**src/rtl/filt_nch.sv**
```systemverilog
// Multi-channel glitch filter: per-channel synchroniser, then a 4-state FSM with
// separate rise/fall hold thresholds, qualified sampling and one-cycle edge pulses.
//
// state   | meaning
// --------+------------------------------------------
// ST_LOW  | y=0 stable, counter cleared
// ST_RISE | y=0, input seen high, counting high samples
// ST_HIGH | y=1 stable, counter cleared
// ST_FALL | y=1, input seen low, counting low samples
module filt_nch #(
  parameter int            CH          = 4,
  parameter int            RISE_CNT    = 10,
  parameter int            FALL_CNT    = 10,
  parameter int            SYNC_STAGES = 2,
  parameter logic [CH-1:0] INIT        = '0
) (
  input  logic          clk,
  input  logic          rst_n,
  input  logic          tick,
  input  logic [CH-1:0] i,
  output logic [CH-1:0] y,
  output logic [CH-1:0] rise,
  output logic [CH-1:0] fall
);

  localparam int MAX_CNT = (RISE_CNT > FALL_CNT) ? RISE_CNT : FALL_CNT;
  localparam int CW      = $clog2(MAX_CNT + 1);
  localparam logic [CW-1:0] RISE_LAST = CW'(RISE_CNT - 1);
  localparam logic [CW-1:0] FALL_LAST = CW'(FALL_CNT - 1);

  typedef enum logic [1:0] {
    ST_LOW  = 2'b00,
    ST_RISE = 2'b01,
    ST_HIGH = 2'b10,
    ST_FALL = 2'b11
  } state_t;

  logic [CH-1:0] s;

  generate
    if (SYNC_STAGES == 0) begin : g_nosync
      assign s = i;
    end else begin : g_sync
      logic [SYNC_STAGES-1:0][CH-1:0] sync_q;

      // Shifts every edge; tick only gates the filter itself.
      always_ff @(posedge clk or negedge rst_n) begin
        if (!rst_n) begin
          sync_q <= {SYNC_STAGES{INIT}};
        end else begin
          sync_q[0] <= i;
          for (int n = 1; n < SYNC_STAGES; n++) begin
            sync_q[n] <= sync_q[n-1];
          end
        end
      end

      assign s = sync_q[SYNC_STAGES-1];
    end
  endgenerate

  for (genvar c = 0; c < CH; c++) begin : g_ch
    state_t        state_q, state_d;
    logic [CW-1:0] cnt_q, cnt_d;
    logic          y_q, y_d;
    logic          rise_q, rise_d;
    logic          fall_q, fall_d;

    always_ff @(posedge clk or negedge rst_n) begin
      if (!rst_n) begin
        state_q <= INIT[c] ? ST_HIGH : ST_LOW;
        cnt_q   <= '0;
        y_q     <= INIT[c];
        rise_q  <= 1'b0;
        fall_q  <= 1'b0;
      end else begin
        state_q <= state_d;
        cnt_q   <= cnt_d;
        y_q     <= y_d;
        rise_q  <= rise_d;
        fall_q  <= fall_d;
      end
    end

    always_comb begin
      state_d = state_q;
      cnt_d   = cnt_q;
      y_d     = y_q;
      rise_d  = 1'b0;
      fall_d  = 1'b0;
      case (state_q)
        ST_LOW: begin
          if (tick) begin
            if (!s[c]) begin
              cnt_d = '0;
            end else if (RISE_CNT == 1) begin
              state_d = ST_HIGH;
              y_d     = 1'b1;
              rise_d  = 1'b1;
              cnt_d   = '0;
            end else begin
              state_d = ST_RISE;
              cnt_d   = CW'(1);
            end
          end
        end
        ST_RISE: begin
          if (tick) begin
            if (!s[c]) begin
              state_d = ST_LOW;
              cnt_d   = '0;
            end else if (cnt_q == RISE_LAST) begin
              state_d = ST_HIGH;
              y_d     = 1'b1;
              rise_d  = 1'b1;
              cnt_d   = '0;
            end else begin
              cnt_d = cnt_q + CW'(1);
            end
          end
        end
        ST_HIGH: begin
          if (tick) begin
            if (s[c]) begin
              cnt_d = '0;
            end else if (FALL_CNT == 1) begin
              state_d = ST_LOW;
              y_d     = 1'b0;
              fall_d  = 1'b1;
              cnt_d   = '0;
            end else begin
              state_d = ST_FALL;
              cnt_d   = CW'(1);
            end
          end
        end
        ST_FALL: begin
          if (tick) begin
            if (s[c]) begin
              state_d = ST_HIGH;
              cnt_d   = '0;
            end else if (cnt_q == FALL_LAST) begin
              state_d = ST_LOW;
              y_d     = 1'b0;
              fall_d  = 1'b1;
              cnt_d   = '0;
            end else begin
              cnt_d = cnt_q + CW'(1);
            end
          end
        end
        // Unreachable with a 2-bit encoding, kept so a corrupted state lands in LOW.
        default: begin
          state_d = ST_LOW;
          cnt_d   = '0;
          y_d     = 1'b0;
        end
      endcase
    end

    assign y[c]    = y_q;
    assign rise[c] = rise_q;
    assign fall[c] = fall_q;
  end

endmodule

```
**config.mk**
```make
export PLATFORM = asap7
export DESIGN_NAME = filt_nch
export DESIGN_NICKNAME = d
export VERILOG_FILES = /design/src/rtl/filt_nch.sv
export SDC_FILE = /design/constraint.sdc
export NUM_CORES = 1
export LEC_CHECK = 0
export ABC_AREA = 1
export CORE_MARGIN = 3
export CORE_UTILIZATION = 59
export CORNER = BC
export DETAILED_ROUTE_END_ITERATION = 10
export DONT_BUFFER_PORTS = 1
export GPL_ROUTABILITY_DRIVEN = 1
export GPL_TIMING_DRIVEN = 0
export PLACE_DENSITY = 0.82
export RECOVER_POWER = 100
export REMOVE_ABC_BUFFERS = 1
export SYNTH_ARGS = -nofsm -noshare
export SYNTH_HDL_FRONTEND = slang
export SYNTH_SLANG_ARGS = --single-unit
```
**constraint.sdc**
```tcl
# times in ps, capacitances in fF
create_clock -name clk -period 344 [get_ports clk]
set_input_delay 17.2 -clock clk [delete_from_list [all_inputs] [get_ports clk]]
set_output_delay 17.2 -clock clk [all_outputs]
set_load 5 [all_outputs]
```
==> results of run 1 <==
## worst min-delay path by stage
stage | slack [ps] | start | to | cells after the start
after CTS | 0.09 | rst_n | g_ch[3].y_q$_DFFE_PN0P_ | 1
after global placement | 2 | rst_n | g_ch[3].rise_q$_DFF_PN0_ | 0
final | 5 | tick | g_ch[2].cnt_q[0]$_DFFE_PN0P_ | 2
after floorplan | 0.3 | rst_n | g_ch[0].cnt_q[0]$_DFFE_PN0P_ | 0
after detailed placement | 2 | rst_n | g_ch[3].y_q$_DFFE_PN0P_ | 0
after global routing | 2 | tick | g_ch[2].cnt_q[0]$_DFFE_PN0P_ | 2
## layout by cell type (no fill, tap or decap), drive strengths merged
master,n
OR4,3
OAI21,11
AOI21,9
XNOR2,1
XOR2,7
OAI22,1
TIEHI,44
AO21,4
NAND2,28
BUF,24
AO22,2
OA21,7
AND3,6
NAND3,2
AND2,12
NOR3,2
AOI211,1
AND4,2
NOR2,26
INV,49
DFFASRHQN,44
OA22,2
AO31,2
## metal layers
metal / vias to the layer above / part of all wire (%) / track usage, %
M2: 1050 / 37 / 7.01
M6: 0 / 0 / 0
M5: 0 / 3.2 / 0.880
M4: 17 / 8.8 / 1.54
M1: 770 / - / -
M7: - / 0 / 0
M3: 65 / 51 / 6.88
## registers in the layout, indices dropped and copies added, names as in the netlist
signal and flops:
g_ch.rise_q 4, g_ch.fall_q 4, g_ch.y_q 4, s 4, g_sync.sync_q 4, g_ch.cnt_q 16
g_ch.state_q 8
## power by group through the flow
stage	Clock [mW]	Combinational (mW)	Sequential [mW]
2_1_floorplan	0	0.240	0.274
3_3_place_gp	0	0.251	0.280
3_5_place_dp	0	0.255	0.280
4_1_cts	0.0860	0.266	0.276
5_1_grt	0.0927	0.276	0.279
6_report	0.0837	0.261	0.274
## cell type report
cell class	count	area, µm²	share of cell area [%]
clock inverter	2	0.146	0.383
sequential	44	16.7	43.9
multi-input combinational	128	13.9	36.5
inverter	47	2.08	5.48
tie	44	1.92	5.06
tap	54	1.57	4.14
clock buffer	5	0.365	0.959
timing repair buffer	19	1.39	3.64
## stage by stage
stage / cells / hold WS [ps] / util, % / area, µm² / worst slack, ps
after CTS: 342 / 0.0870 / 69.0 / 38.3 / 184
after floorplan: 263 / 0.297 / - / 34.9 / 197
after global routing: 343 / 2.12 / 68.5 / 38.0 / 171
final: 343 / 5.10 / 68.5 / 38.0 / 177
after detailed placement: 317 / 1.84 / 65.7 / 36.5 / 190
after global placement: 317 / 1.99 / 65.7 / 36.5 / 191
## timing repair
action,in CTS,in global routing
setup buffers,0,0
hold buffers,18,1
resized for setup,0,0
endpoints found under the hold margin,75,4
## cells by family (layout without fill, tap and decap cells)
kind of cell	after synthesis	after routing	synth area share, %
buffers and inverters	64	73	10.4
other	1	44	0.127
xor gates and xnor gates	8	8	3.77
DFF	44	44	48.4
AOI/OAI and AO/OA	39	39	13.8
and+or+nand+nor	81	81	23.6
==> metrics.cfg, run 1 <==
[global_routing]
grt_pass1_wl_um = 820
grt_max_degree = 45
grt_pass1_vias = 1902
overflow = 0
grtUsageTotal_pct = 3.37

[logic_synthesis]
yosysMostFrequentCell = DFFASRHQNx1
yosys_warnings = 1
synthCells = 237
synth_ff_type = DFFASRHQNx1
synth_top_area_cell = DFFASRHQNx1
synth_area_um2 = 34.5
yosys.cell_types.count = 32
async_flop_share_pct = 100
synth.area.top_cells = DFFASRHQNx1 (48%), NAND2x1 (5.6%), NOR2x1 (5.6%)
synth_commonest_cells = DFFASRHQNx1 (44), INVx1 (43), NAND2x1 (22), NOR2x1 (22), BUFx2 (12)
yosysSeqAreaShare_pct = 48.4
syn_avg_cell_area_um2 = 0.145
synth_top_area_share_pct = 48.4
ys_ff_latch = 44

[clocking]
clock_sinks = 44
path_clk_slew_ps = 30
numCtsBuffers = 5
clk_latency_ps = 40
cts_tree = built
cts_root_buf = BUFx2
htree_levels = 2
cts.path.max_buffers = 2

[floorplanning]
floorplan.die_area_um2 = 186
coreArea_um2 = 55.5
io_pins = 19
dieWidth_um = 13.6
start_util_pct = 62.1
die_y_um = 13.6
num_rows = 27

[power_and_ir_drop]
finalPower_mw = 0.619
netSwitchingPower_mw = 0.265
switching_share_pct = 42.9
p_per_area_nw_per_um2 = 16300
seqPwrFrac_pct = 44.3
ir_worst_vdd_mv = 3.45
leakagePower_nw = 16.4
clkPwrFrac_pct = 13.5
p_int_mw = 0.353
power_frac_comb_pct = 42.2

[timing]
slew_viol_final = 0
hold_viol = 0
setup_violations = 0
post-route-period-util_pct = 48.6
slew_headroom_pct = 55.7
fmax_mhz = 5990
rsz0062_at_grt = no
tns_ps = 0
min_period_ps = 167
worst_pin_slew_ps = 142
fin_skew_ps = 4.18

[setup_path]
cp_num_buf_inv = 1
worstSetupPathType = reg2reg
cp.required_ps = 371
cp-startpoint = g_ch[3].cnt_q[0]$_DFFE_PN0P_
r2r_setup_slack_ps = 177
crit_fanout = 5
cp_slowest_cell = DFFASRHQNx1
r2r-end = g_ch[3].cnt_q[1]$_DFFE_PN0P_
cpPeakStageDelay_ps = 66
crit_cells = 5
worstSetupStartpointType = flip-flop
path_cells = NOR2x2 > NAND2x1 > INVx1 > OAI21x1 > AND3x2
critPathArrivalTime_ps = 194
worst_r2r_path_depth = 5
crit_family = flip-flops
crit_path_end_kind = flip-flop
crit_end = g_ch[3].cnt_q[1]$_DFFE_PN0P_
reg2reg_from = g_ch[3].cnt_q[0]$_DFFE_PN0P_

[routing]
avgViaCountPerCell = 5.55
routedWlPerCell_um = 1.35
routed_wl_um = 464
dr_wl_m4_um = 41
ant_nets = 0
drt_pass1_iterations = 4
wl_m3_um = 237
first_iter_violations = 55
vias = 1902
routedLengthm2_um = 170
route.detailed.drc = 0

[cells_and_area]
fill_cells = 298
areaGrowthSynthToFinish_pct = 10.4
drive_gt1_share_pct = 22.8
nNetsFinal = 296
antenna_cells = 0

[min_path]
hp-class = in2reg

[placed_design]
routabilityCongestion = 0.551
numPortBuffers = 0
dp_hpwl_um = 347

[run]
cap_violations = 0

[status]
outcome = complete, no violations

No activity file was read; power rests on OpenSTA's default activity.
==> inputs of run 2 (changes only) <==
- CORE_UTILIZATION: 59 -> 57
- PLACE_DENSITY: 0.82 -> 0.83
- clock period: 344 -> 150 ps (I/O delays scaled with it)
==> run 2 against run 1 <==
Non-clock buffer count up 42. Power rose to 2.6 times the previous value. Via count up 13%. The run now ends with negative hold slack unresolved. Hold slack worse by 43 ps. Maximum frequency up 13%. First-iteration DRC count down 18%. Design area up 10%.
==> metrics.cfg, run 2 (synthesized netlist as in run 1, its figures left out) <==
[power_and_ir_drop]
power_frac_comb_pct = 50.1  ; was 42.2%
p_per_area_nw_per_um2 = 39000  ; was 16300 nW/µm²
clkPwrFrac_pct = 13.9  ; was 13.5%
switching_share_pct = 40.0  ; was 42.9%
seqPwrFrac_pct = 36.0  ; was 44.3%
ir_worst_vdd_mv = 9.34  ; was 3.45 mV
p_int_mw = 0.980  ; was 0.353 mW
netSwitchingPower_mw = 0.654  ; was 0.265 mW
finalPower_mw = 1.63  ; was 0.619 mW
leakagePower_nw = 20.2  ; was 16.4 nW

[floorplanning]
dieWidth_um = 13.8  ; was 13.6 µm
start_util_pct = 61.2  ; was 62.1%
io_pins = 19  ; unchanged
num_rows = 27  ; unchanged
floorplan.die_area_um2 = 190  ; was 186 µm²
coreArea_um2 = 56.3  ; was 55.5 µm²
die_y_um = 13.8  ; was 13.6 µm

[setup_path]
crit_end = g_ch[2].cnt_q[3]$_DFFE_PN0P_  ; was g_ch[3].cnt_q[1]$_DFFE_PN0P_
crit_path_end_kind = flip-flop  ; unchanged
worst_r2r_path_depth = 5  ; unchanged
cp-startpoint = g_ch[2].cnt_q[1]$_DFFE_PN0P_  ; was g_ch[3].cnt_q[0]$_DFFE_PN0P_
r2r-end = g_ch[2].cnt_q[3]$_DFFE_PN0P_  ; was g_ch[3].cnt_q[1]$_DFFE_PN0P_
cp.required_ps = 177  ; was 371 ps
reg2reg_from = g_ch[2].cnt_q[1]$_DFFE_PN0P_  ; was g_ch[3].cnt_q[0]$_DFFE_PN0P_
critPathArrivalTime_ps = 175  ; was 194 ps
crit_fanout = 3  ; was 5
r2r_setup_slack_ps = 2  ; was 177 ps
worstSetupPathType = reg2reg  ; unchanged
worstSetupStartpointType = flip-flop  ; unchanged

[timing]
post-route-period-util_pct = 98.8  ; was 48.6%
fmax_mhz = 6750  ; was 5990 MHz
setup_violations = 0  ; unchanged
fin_skew_ps = 3.14  ; was 4.18 ps
hold_viol = 28  ; was 0
worst_pin_slew_ps = 146  ; was 142 ps
slew_viol_final = 0  ; unchanged
rsz0062_at_grt = yes  ; was no
slew_headroom_pct = 54.5  ; was 55.7%
min_period_ps = 148  ; was 167 ps
fin_hold_ws_ps = -37.5  ; was 5.10 ps

[routing]
avgViaCountPerCell = 5.54  ; was 5.55
route.detailed.drc = 0  ; unchanged
drt_pass1_iterations = 3  ; was 4
vias = 2140  ; was 1902
routedWlPerCell_um = 1.40  ; was 1.35 µm
first_iter_violations = 45  ; was 55
ant_nets = 0  ; unchanged
routed_wl_um = 540  ; was 464 µm

[cells_and_area]
largest_reg_flops = 16  ; unchanged
mostFrequentLayoutCell = BUFx2  ; was INVx1
regMostFlops = g_ch.cnt_q  ; unchanged
nNetsFinal = 338  ; was 296
drive_gt1_share_pct = 34.9  ; was 22.8%
fill_cells = 274  ; was 298
largest_registers = g_ch.cnt_q x16, g_ch.state_q x8  ; unchanged
mostFrequentLayoutCells = BUFx2 (45), DFFASRHQNx1 (44), TIEHIx1 (44)  ; was INVx1 (45), DFFASRHQNx1 (44), TIEHIx1 (44)
areaGrowthSynthToFinish_pct = 21.7  ; was 10.4%
antenna_cells = 0  ; unchanged
final_util_pct = 74.5  ; was 68.5%

[status]
outcome = complete, but fails checks  ; was complete, no violations
violations = negative hold slack

[clocking]
clock_sinks = 44  ; unchanged
path_clk_slew_ps = 28  ; was 30 ps
cts_tree = built  ; unchanged
numCtsBuffers = 5  ; unchanged
cts.path.max_buffers = 2  ; unchanged
htree_levels = 2  ; unchanged
clk_latency_ps = 39  ; was 40 ps
cts_root_buf = BUFx2  ; unchanged

[global_routing]
grtUsageTotal_pct = 3.54  ; was 3.37%
grt_pass1_wl_um = 910  ; was 820 µm
grt_max_degree = 45  ; unchanged
grt_pass1_vias = 2062  ; was 1902
overflow = 0  ; unchanged

[run]
cap_violations = 0  ; unchanged

[placed_design]
dp_hpwl_um = 357  ; was 347 µm
numPortBuffers = 0  ; unchanged
routabilityCongestion = 0.549  ; was 0.551

[min_path]
hp-class = in2reg  ; unchanged

## run 2: changes by cell type in the layout (fill, tap and decap cells not counted), sizes merged
cell	delta
INV	-2
BUF	+45
## run 2: worst min-delay path by stage
stage | startpoint | to | slack, ps | depth (start not counted)
floorplan | rst_n | g_ch[0].cnt_q[0]$_DFFE_PN0P_ | -9 | 0
global placement | rst_n | g_ch[3].y_q$_DFFE_PN0P_ | -7 | 0
detailed placement | rst_n | g_ch[3].rise_q$_DFF_PN0_ | -7 | 0
CTS | tick | g_ch[0].cnt_q[2]$_DFFE_PN0P_ | -38 | 1
global route | tick | g_ch[0].cnt_q[2]$_DFFE_PN0P_ | -42 | 1
finish | tick | g_ch[0].cnt_q[2]$_DFFE_PN0P_ | -37 | 1
## run 2: critical path: stages (launching register included)
cell	delay (ps)
DFFASRHQNx1	51
BUFx3	17
NOR2x1	9
NAND2x1	16
XOR2x2	27
AO31x2	16
## run 2: area by class of cell
| class | instances | area, µm² | area share (%) |
|---|---|---|---|
| Multi-Input combinational cell | 128 | 14.2 | 33.8 |
| Tie cell | 44 | 1.92 | 4.59 |
| Inverter | 47 | 2.13 | 5.08 |
| Timing Repair Buffer | 61 | 4.78 | 11.4 |
| Sequential cell | 44 | 16.7 | 39.8 |
| Clock buffer | 8 | 0.685 | 1.63 |
| Tap cell | 54 | 1.57 | 3.76 |
## run 2: power groups by stage
stage	combinational, mW	clock, mW	sequential (mW)
3_3_place_gp	0.577	0	0.639
3_5_place_dp	0.587	0	0.641
4_1_cts	0.738	0.231	0.595
2_1_floorplan	0.550	0	0.629
5_1_grt	0.856	0.242	0.596
6_report	0.819	0.227	0.588
## run 2: what timing repair did
item | CTS | global route
setup buffers | 9 | 14
pin swaps | 0 | 17
gates resized for setup | 0 | 1
hold buffers | 38 | 1
endpoints found under the setup margin | 12 | 16
hold endpoints to repair | 83 | 28
## run 2: through the flow
step | setup TNS, ps | std cells | instance area (µm²) | setup slack [ps]
final | 0 | 386 | 41.9 | 1.79
after global routing | -11.6 | 386 | 41.9 | -3.67
after CTS | 0 | 372 | 40.7 | 0.00940
after detailed placement | -8.31 | 317 | 36.5 | -3.86
after global placement | -7.50 | 317 | 36.5 | -3.59
after floorplan | 0 | 263 | 34.9 | 2.77
## run 2: layer usage
metal  vias to the layer above  wire (µm)  global-route usage, %
M7                           -          0                      0
M3                          65        295                   7.80
M1                         854          -                      -
M4                          17         35                   1.37
M6                           0          0                      0
M2                        1204        192                   6.80
M5                           0         16                   1.06
==> inputs of run 3 (changes only) <==
- ABC_AREA: 1 -> unset
- CORE_UTILIZATION: 57 -> 59
- PLACE_DENSITY: 0.83 -> 0.82
- clock period: 150 -> 180 ps (I/O delays scaled with it)
==> run 3 against run 2 <==
Routed wire length shrank 5.9%. Synthesized cell count shrank 5.9%. The flow still finishes with violations (negative hold slack). Sequential share of layout area grew 5.4 points. Sequential cell count is the same. Clock-buffer cell count shrank 1. Critical path depth grew 1. Synthesized area shrank 6.3%. Setup slack gained 3.1 ps. Hold slack gained 36 ps. Combinational power shrank 85%.
==> metrics.cfg, run 3 <==
[setup_path]
crit_path_end_kind = flip-flop  ; unchanged
worstSetupStartpointType = primary input  ; was flip-flop
reg2reg_from = g_ch[3].cnt_q[0]$_DFFE_PN0P_  ; was g_ch[2].cnt_q[1]$_DFFE_PN0P_
worst_r2r_path_depth = 4  ; was 5
critPathArrivalTime_ps = 201  ; was 175 ps
r2r_setup_slack_ps = 6  ; was 2 ps
cp-startpoint = tick  ; was g_ch[2].cnt_q[1]$_DFFE_PN0P_
r2r-end = g_ch[3].fall_q$_DFF_PN0_  ; was g_ch[2].cnt_q[3]$_DFFE_PN0P_
crit_fanout = 25  ; was 3
worstSetupPathType = in2reg  ; was reg2reg
cp.required_ps = 206  ; was 177 ps
crit_end = g_ch[1].y_q$_DFFE_PN0P_  ; was g_ch[2].cnt_q[3]$_DFFE_PN0P_

[global_routing]
grt_pass1_wl_um = 862  ; was 910 µm
overflow = 0  ; unchanged
grt_pass1_vias = 1902  ; was 2062
grt_max_degree = 45  ; unchanged
grtUsageTotal_pct = 3.62  ; was 3.54%

[floorplanning]
start_util_pct = 62.6  ; was 61.2%
die_y_um = 13.4  ; was 13.8 µm
coreArea_um2 = 51.6  ; was 56.3 µm²
floorplan.die_area_um2 = 179  ; was 190 µm²
num_rows = 26  ; was 27
dieWidth_um = 13.4  ; was 13.8 µm
io_pins = 19  ; unchanged

[placed_design]
pre_cts_ws_ps = 12.8  ; was -3.86 ps
numPortBuffers = 0  ; unchanged
placed_area_um2 = 34.3  ; was 36.5 µm²
dp_hpwl_um = 345  ; was 357 µm
routabilityCongestion = 0.521  ; was 0.549

[clocking]
clk_latency_ps = 41  ; was 39 ps
cts_tree = built  ; unchanged
numCtsBuffers = 5  ; unchanged
clock_sinks = 44  ; unchanged
postCtsSetupBuffers = 0  ; was 9
htree_levels = 2  ; unchanged
cts_root_buf = BUFx2  ; unchanged
path_clk_slew_ps = 28  ; about the same
cts.path.max_buffers = 2  ; unchanged
cts.repair.resized = 0  ; unchanged

[cells_and_area]
final_cell_area_um2 = 36.9  ; was 41.9 µm²
regMostFlops = g_ch.cnt_q  ; unchanged
largest_registers = g_ch.cnt_q x16, g_ch.state_q x8  ; unchanged
drive_gt1_share_pct = 24.9  ; was 34.9%
antenna_cells = 0  ; unchanged
final_util_pct = 71.5  ; was 74.5%
areaGrowthSynthToFinish_pct = 14.3  ; was 21.7%
largest_reg_flops = 16  ; unchanged
mostFrequentLayoutCells = DFFASRHQNx1 (44), TIEHIx1 (44), INVx1 (41)  ; was BUFx2 (45), DFFASRHQNx1 (44), TIEHIx1 (44)
nNetsFinal = 287  ; was 338

[timing]
fin_skew_ps = 4.01  ; was 3.14 ps
min_period_ps = 175
setup_violations = 0  ; unchanged
fmax_mhz = 5710
rsz0062_at_grt = no  ; was yes
fin_ws_ps = 4.93  ; was 1.79 ps
slew_headroom_pct = 55.9  ; was 54.5%
post-route-period-util_pct = 97.3
hold_viol = 3  ; was 28
worst_pin_slew_ps = 141  ; was 146 ps
fin_hold_ws_ps = -1.33  ; was -37.5 ps
tns_ps = 0  ; unchanged
slew_viol_final = 0  ; unchanged

[run]
cap_violations = 0  ; unchanged

[logic_synthesis]
synth_commonest_cells = DFFASRHQNx1 (44), INVx1 (41), BUFx2 (15)  ; was DFFASRHQNx1 (44), INVx1 (43), NAND2x1 (22), NOR2x1 (22), BUFx2 (12)
yosysSeqAreaShare_pct = 51.7  ; was 48.4%
yosys.cell_types.count = 33  ; was 32
async_flop_share_pct = 100  ; unchanged
yosysMostFrequentCell = DFFASRHQNx1  ; unchanged
yosys_warnings = 1  ; unchanged
syn_avg_cell_area_um2 = 0.145  ; about the same
synth.area.top_cells = DFFASRHQNx1 (52%), INVx1 (5.6%), AO21x1 (3.5%)  ; was DFFASRHQNx1 (48%), NAND2x1 (5.6%), NOR2x1 (5.6%)
ys_ff_latch = 44  ; unchanged
synth_top_area_share_pct = 51.7  ; was 48.4%
synth_ff_type = DFFASRHQNx1  ; unchanged
synth_area_um2 = 32.3  ; was 34.5 µm²
synth_top_area_cell = DFFASRHQNx1  ; unchanged
synthCells = 223  ; was 237

[routing]
routedLengthm2_um = 179  ; was 192 µm
ant_nets = 0  ; unchanged
first_iter_violations = 111  ; was 45
drt_pass1_iterations = 4  ; was 3
routed_wl_um = 508  ; was 540 µm
routedWlPerCell_um = 1.53  ; was 1.40 µm
wl_m3_um = 257  ; was 295 µm
avgViaCountPerCell = 6.22  ; was 5.54
route.detailed.drc = 0  ; unchanged
vias = 2072  ; was 2140
dr_wl_m4_um = 54  ; was 35 µm

[power_and_ir_drop]
p_per_area_nw_per_um2 = 17200  ; was 39000 nW/µm²
leakagePower_nw = 16.2  ; was 20.2 nW
ir_worst_vdd_mv = 5.07  ; was 9.34 mV

[status]
violations = negative hold slack  ; unchanged
outcome = complete, but fails checks  ; unchanged

[min_path]
hp-class = in2async  ; was in2reg

[run 3: metal layers]
| layer | track usage [%] | up-vias | part of all wire (%) |
|---|---|---|---|
| M7 | 0 | - | 0 |
| M6 | 0 | 0 | 0 |
| M5 | 1.23 | 0 | 3.1 |
| M4 | 1.92 | 18 | 11 |
| M3 | 7.10 | 103 | 51 |
| M2 | 7.40 | 1157 | 35 |
| M1 | - | 794 | - |
[run 3: power breakdown]
part	internal (mW)	total (mW)	switching [mW]
combinational	0.0544	0.119	0.0647
sequential	0.279	0.312	0.0337
clock	0.0855	0.205	0.119
[run 3: critical path, cell delays in order]
cell and delay, ps:
BUFx2 13, BUFx2 43, INVx2 43, OR4x1 49
OA21x2 24, OAI22x1 11
[run 3: worst min-delay path by stage]
stage                     start                      endpoint  slack, ps  cells after the start
after floorplan           rst_n  g_ch[0].cnt_q[0]$_DFFE_PN0P_         -8                      0
after CTS                 rst_n      g_ch[3].rise_q$_DFF_PN0_          4                      2
after detailed placement  rst_n      g_ch[2].fall_q$_DFF_PN0_         -5                      0
after global routing      rst_n       g_ch[2].y_q$_DFFE_PN0P_          4                      2
after global placement    rst_n      g_ch[2].fall_q$_DFF_PN0_         -5                      0
final                     rst_n       g_ch[2].y_q$_DFFE_PN0P_         -1                      2
[run 3: final cells by class]
type	instances	area [µm²]
Tap cell	52	1.52
Fill cell	266	14.7
Timing Repair Buffer	25	1.82
Multi-Input combinational cell	117	12.3
Clock buffer	7	0.671
Inverter	43	1.91
Clock inverter	1	0.0729
Sequential cell	44	16.7
Tie cell	44	1.92
[run 3: cell families after synthesis]
logic type | count (synthesis) | share of synthesized area (%)
buffers and inverters | 61 | 10.1
DFF | 44 | 51.7
other | 1 | 0.136
xor gates and xnor gates | 5 | 2.53
AOI/OAI and AO/OA | 50 | 17.2
and+or+nand+nor | 62 | 18.3
[run 3: timing repair]
action,in CTS,in global routing
hold buffers,25,0
endpoints found under the setup margin,0,0
hold endpoints to repair,78,0
[run 3: metrics by stage]
stage	hold WS, ps	power, mW	instances
after global placement	-5.35	0.413	300
after floorplan	-7.90	0.406	248
final	-1.33	0.636	333
after detailed placement	-5.20	0.415	300
after CTS	4.30	0.636	333
after global routing	3.51	0.658	333
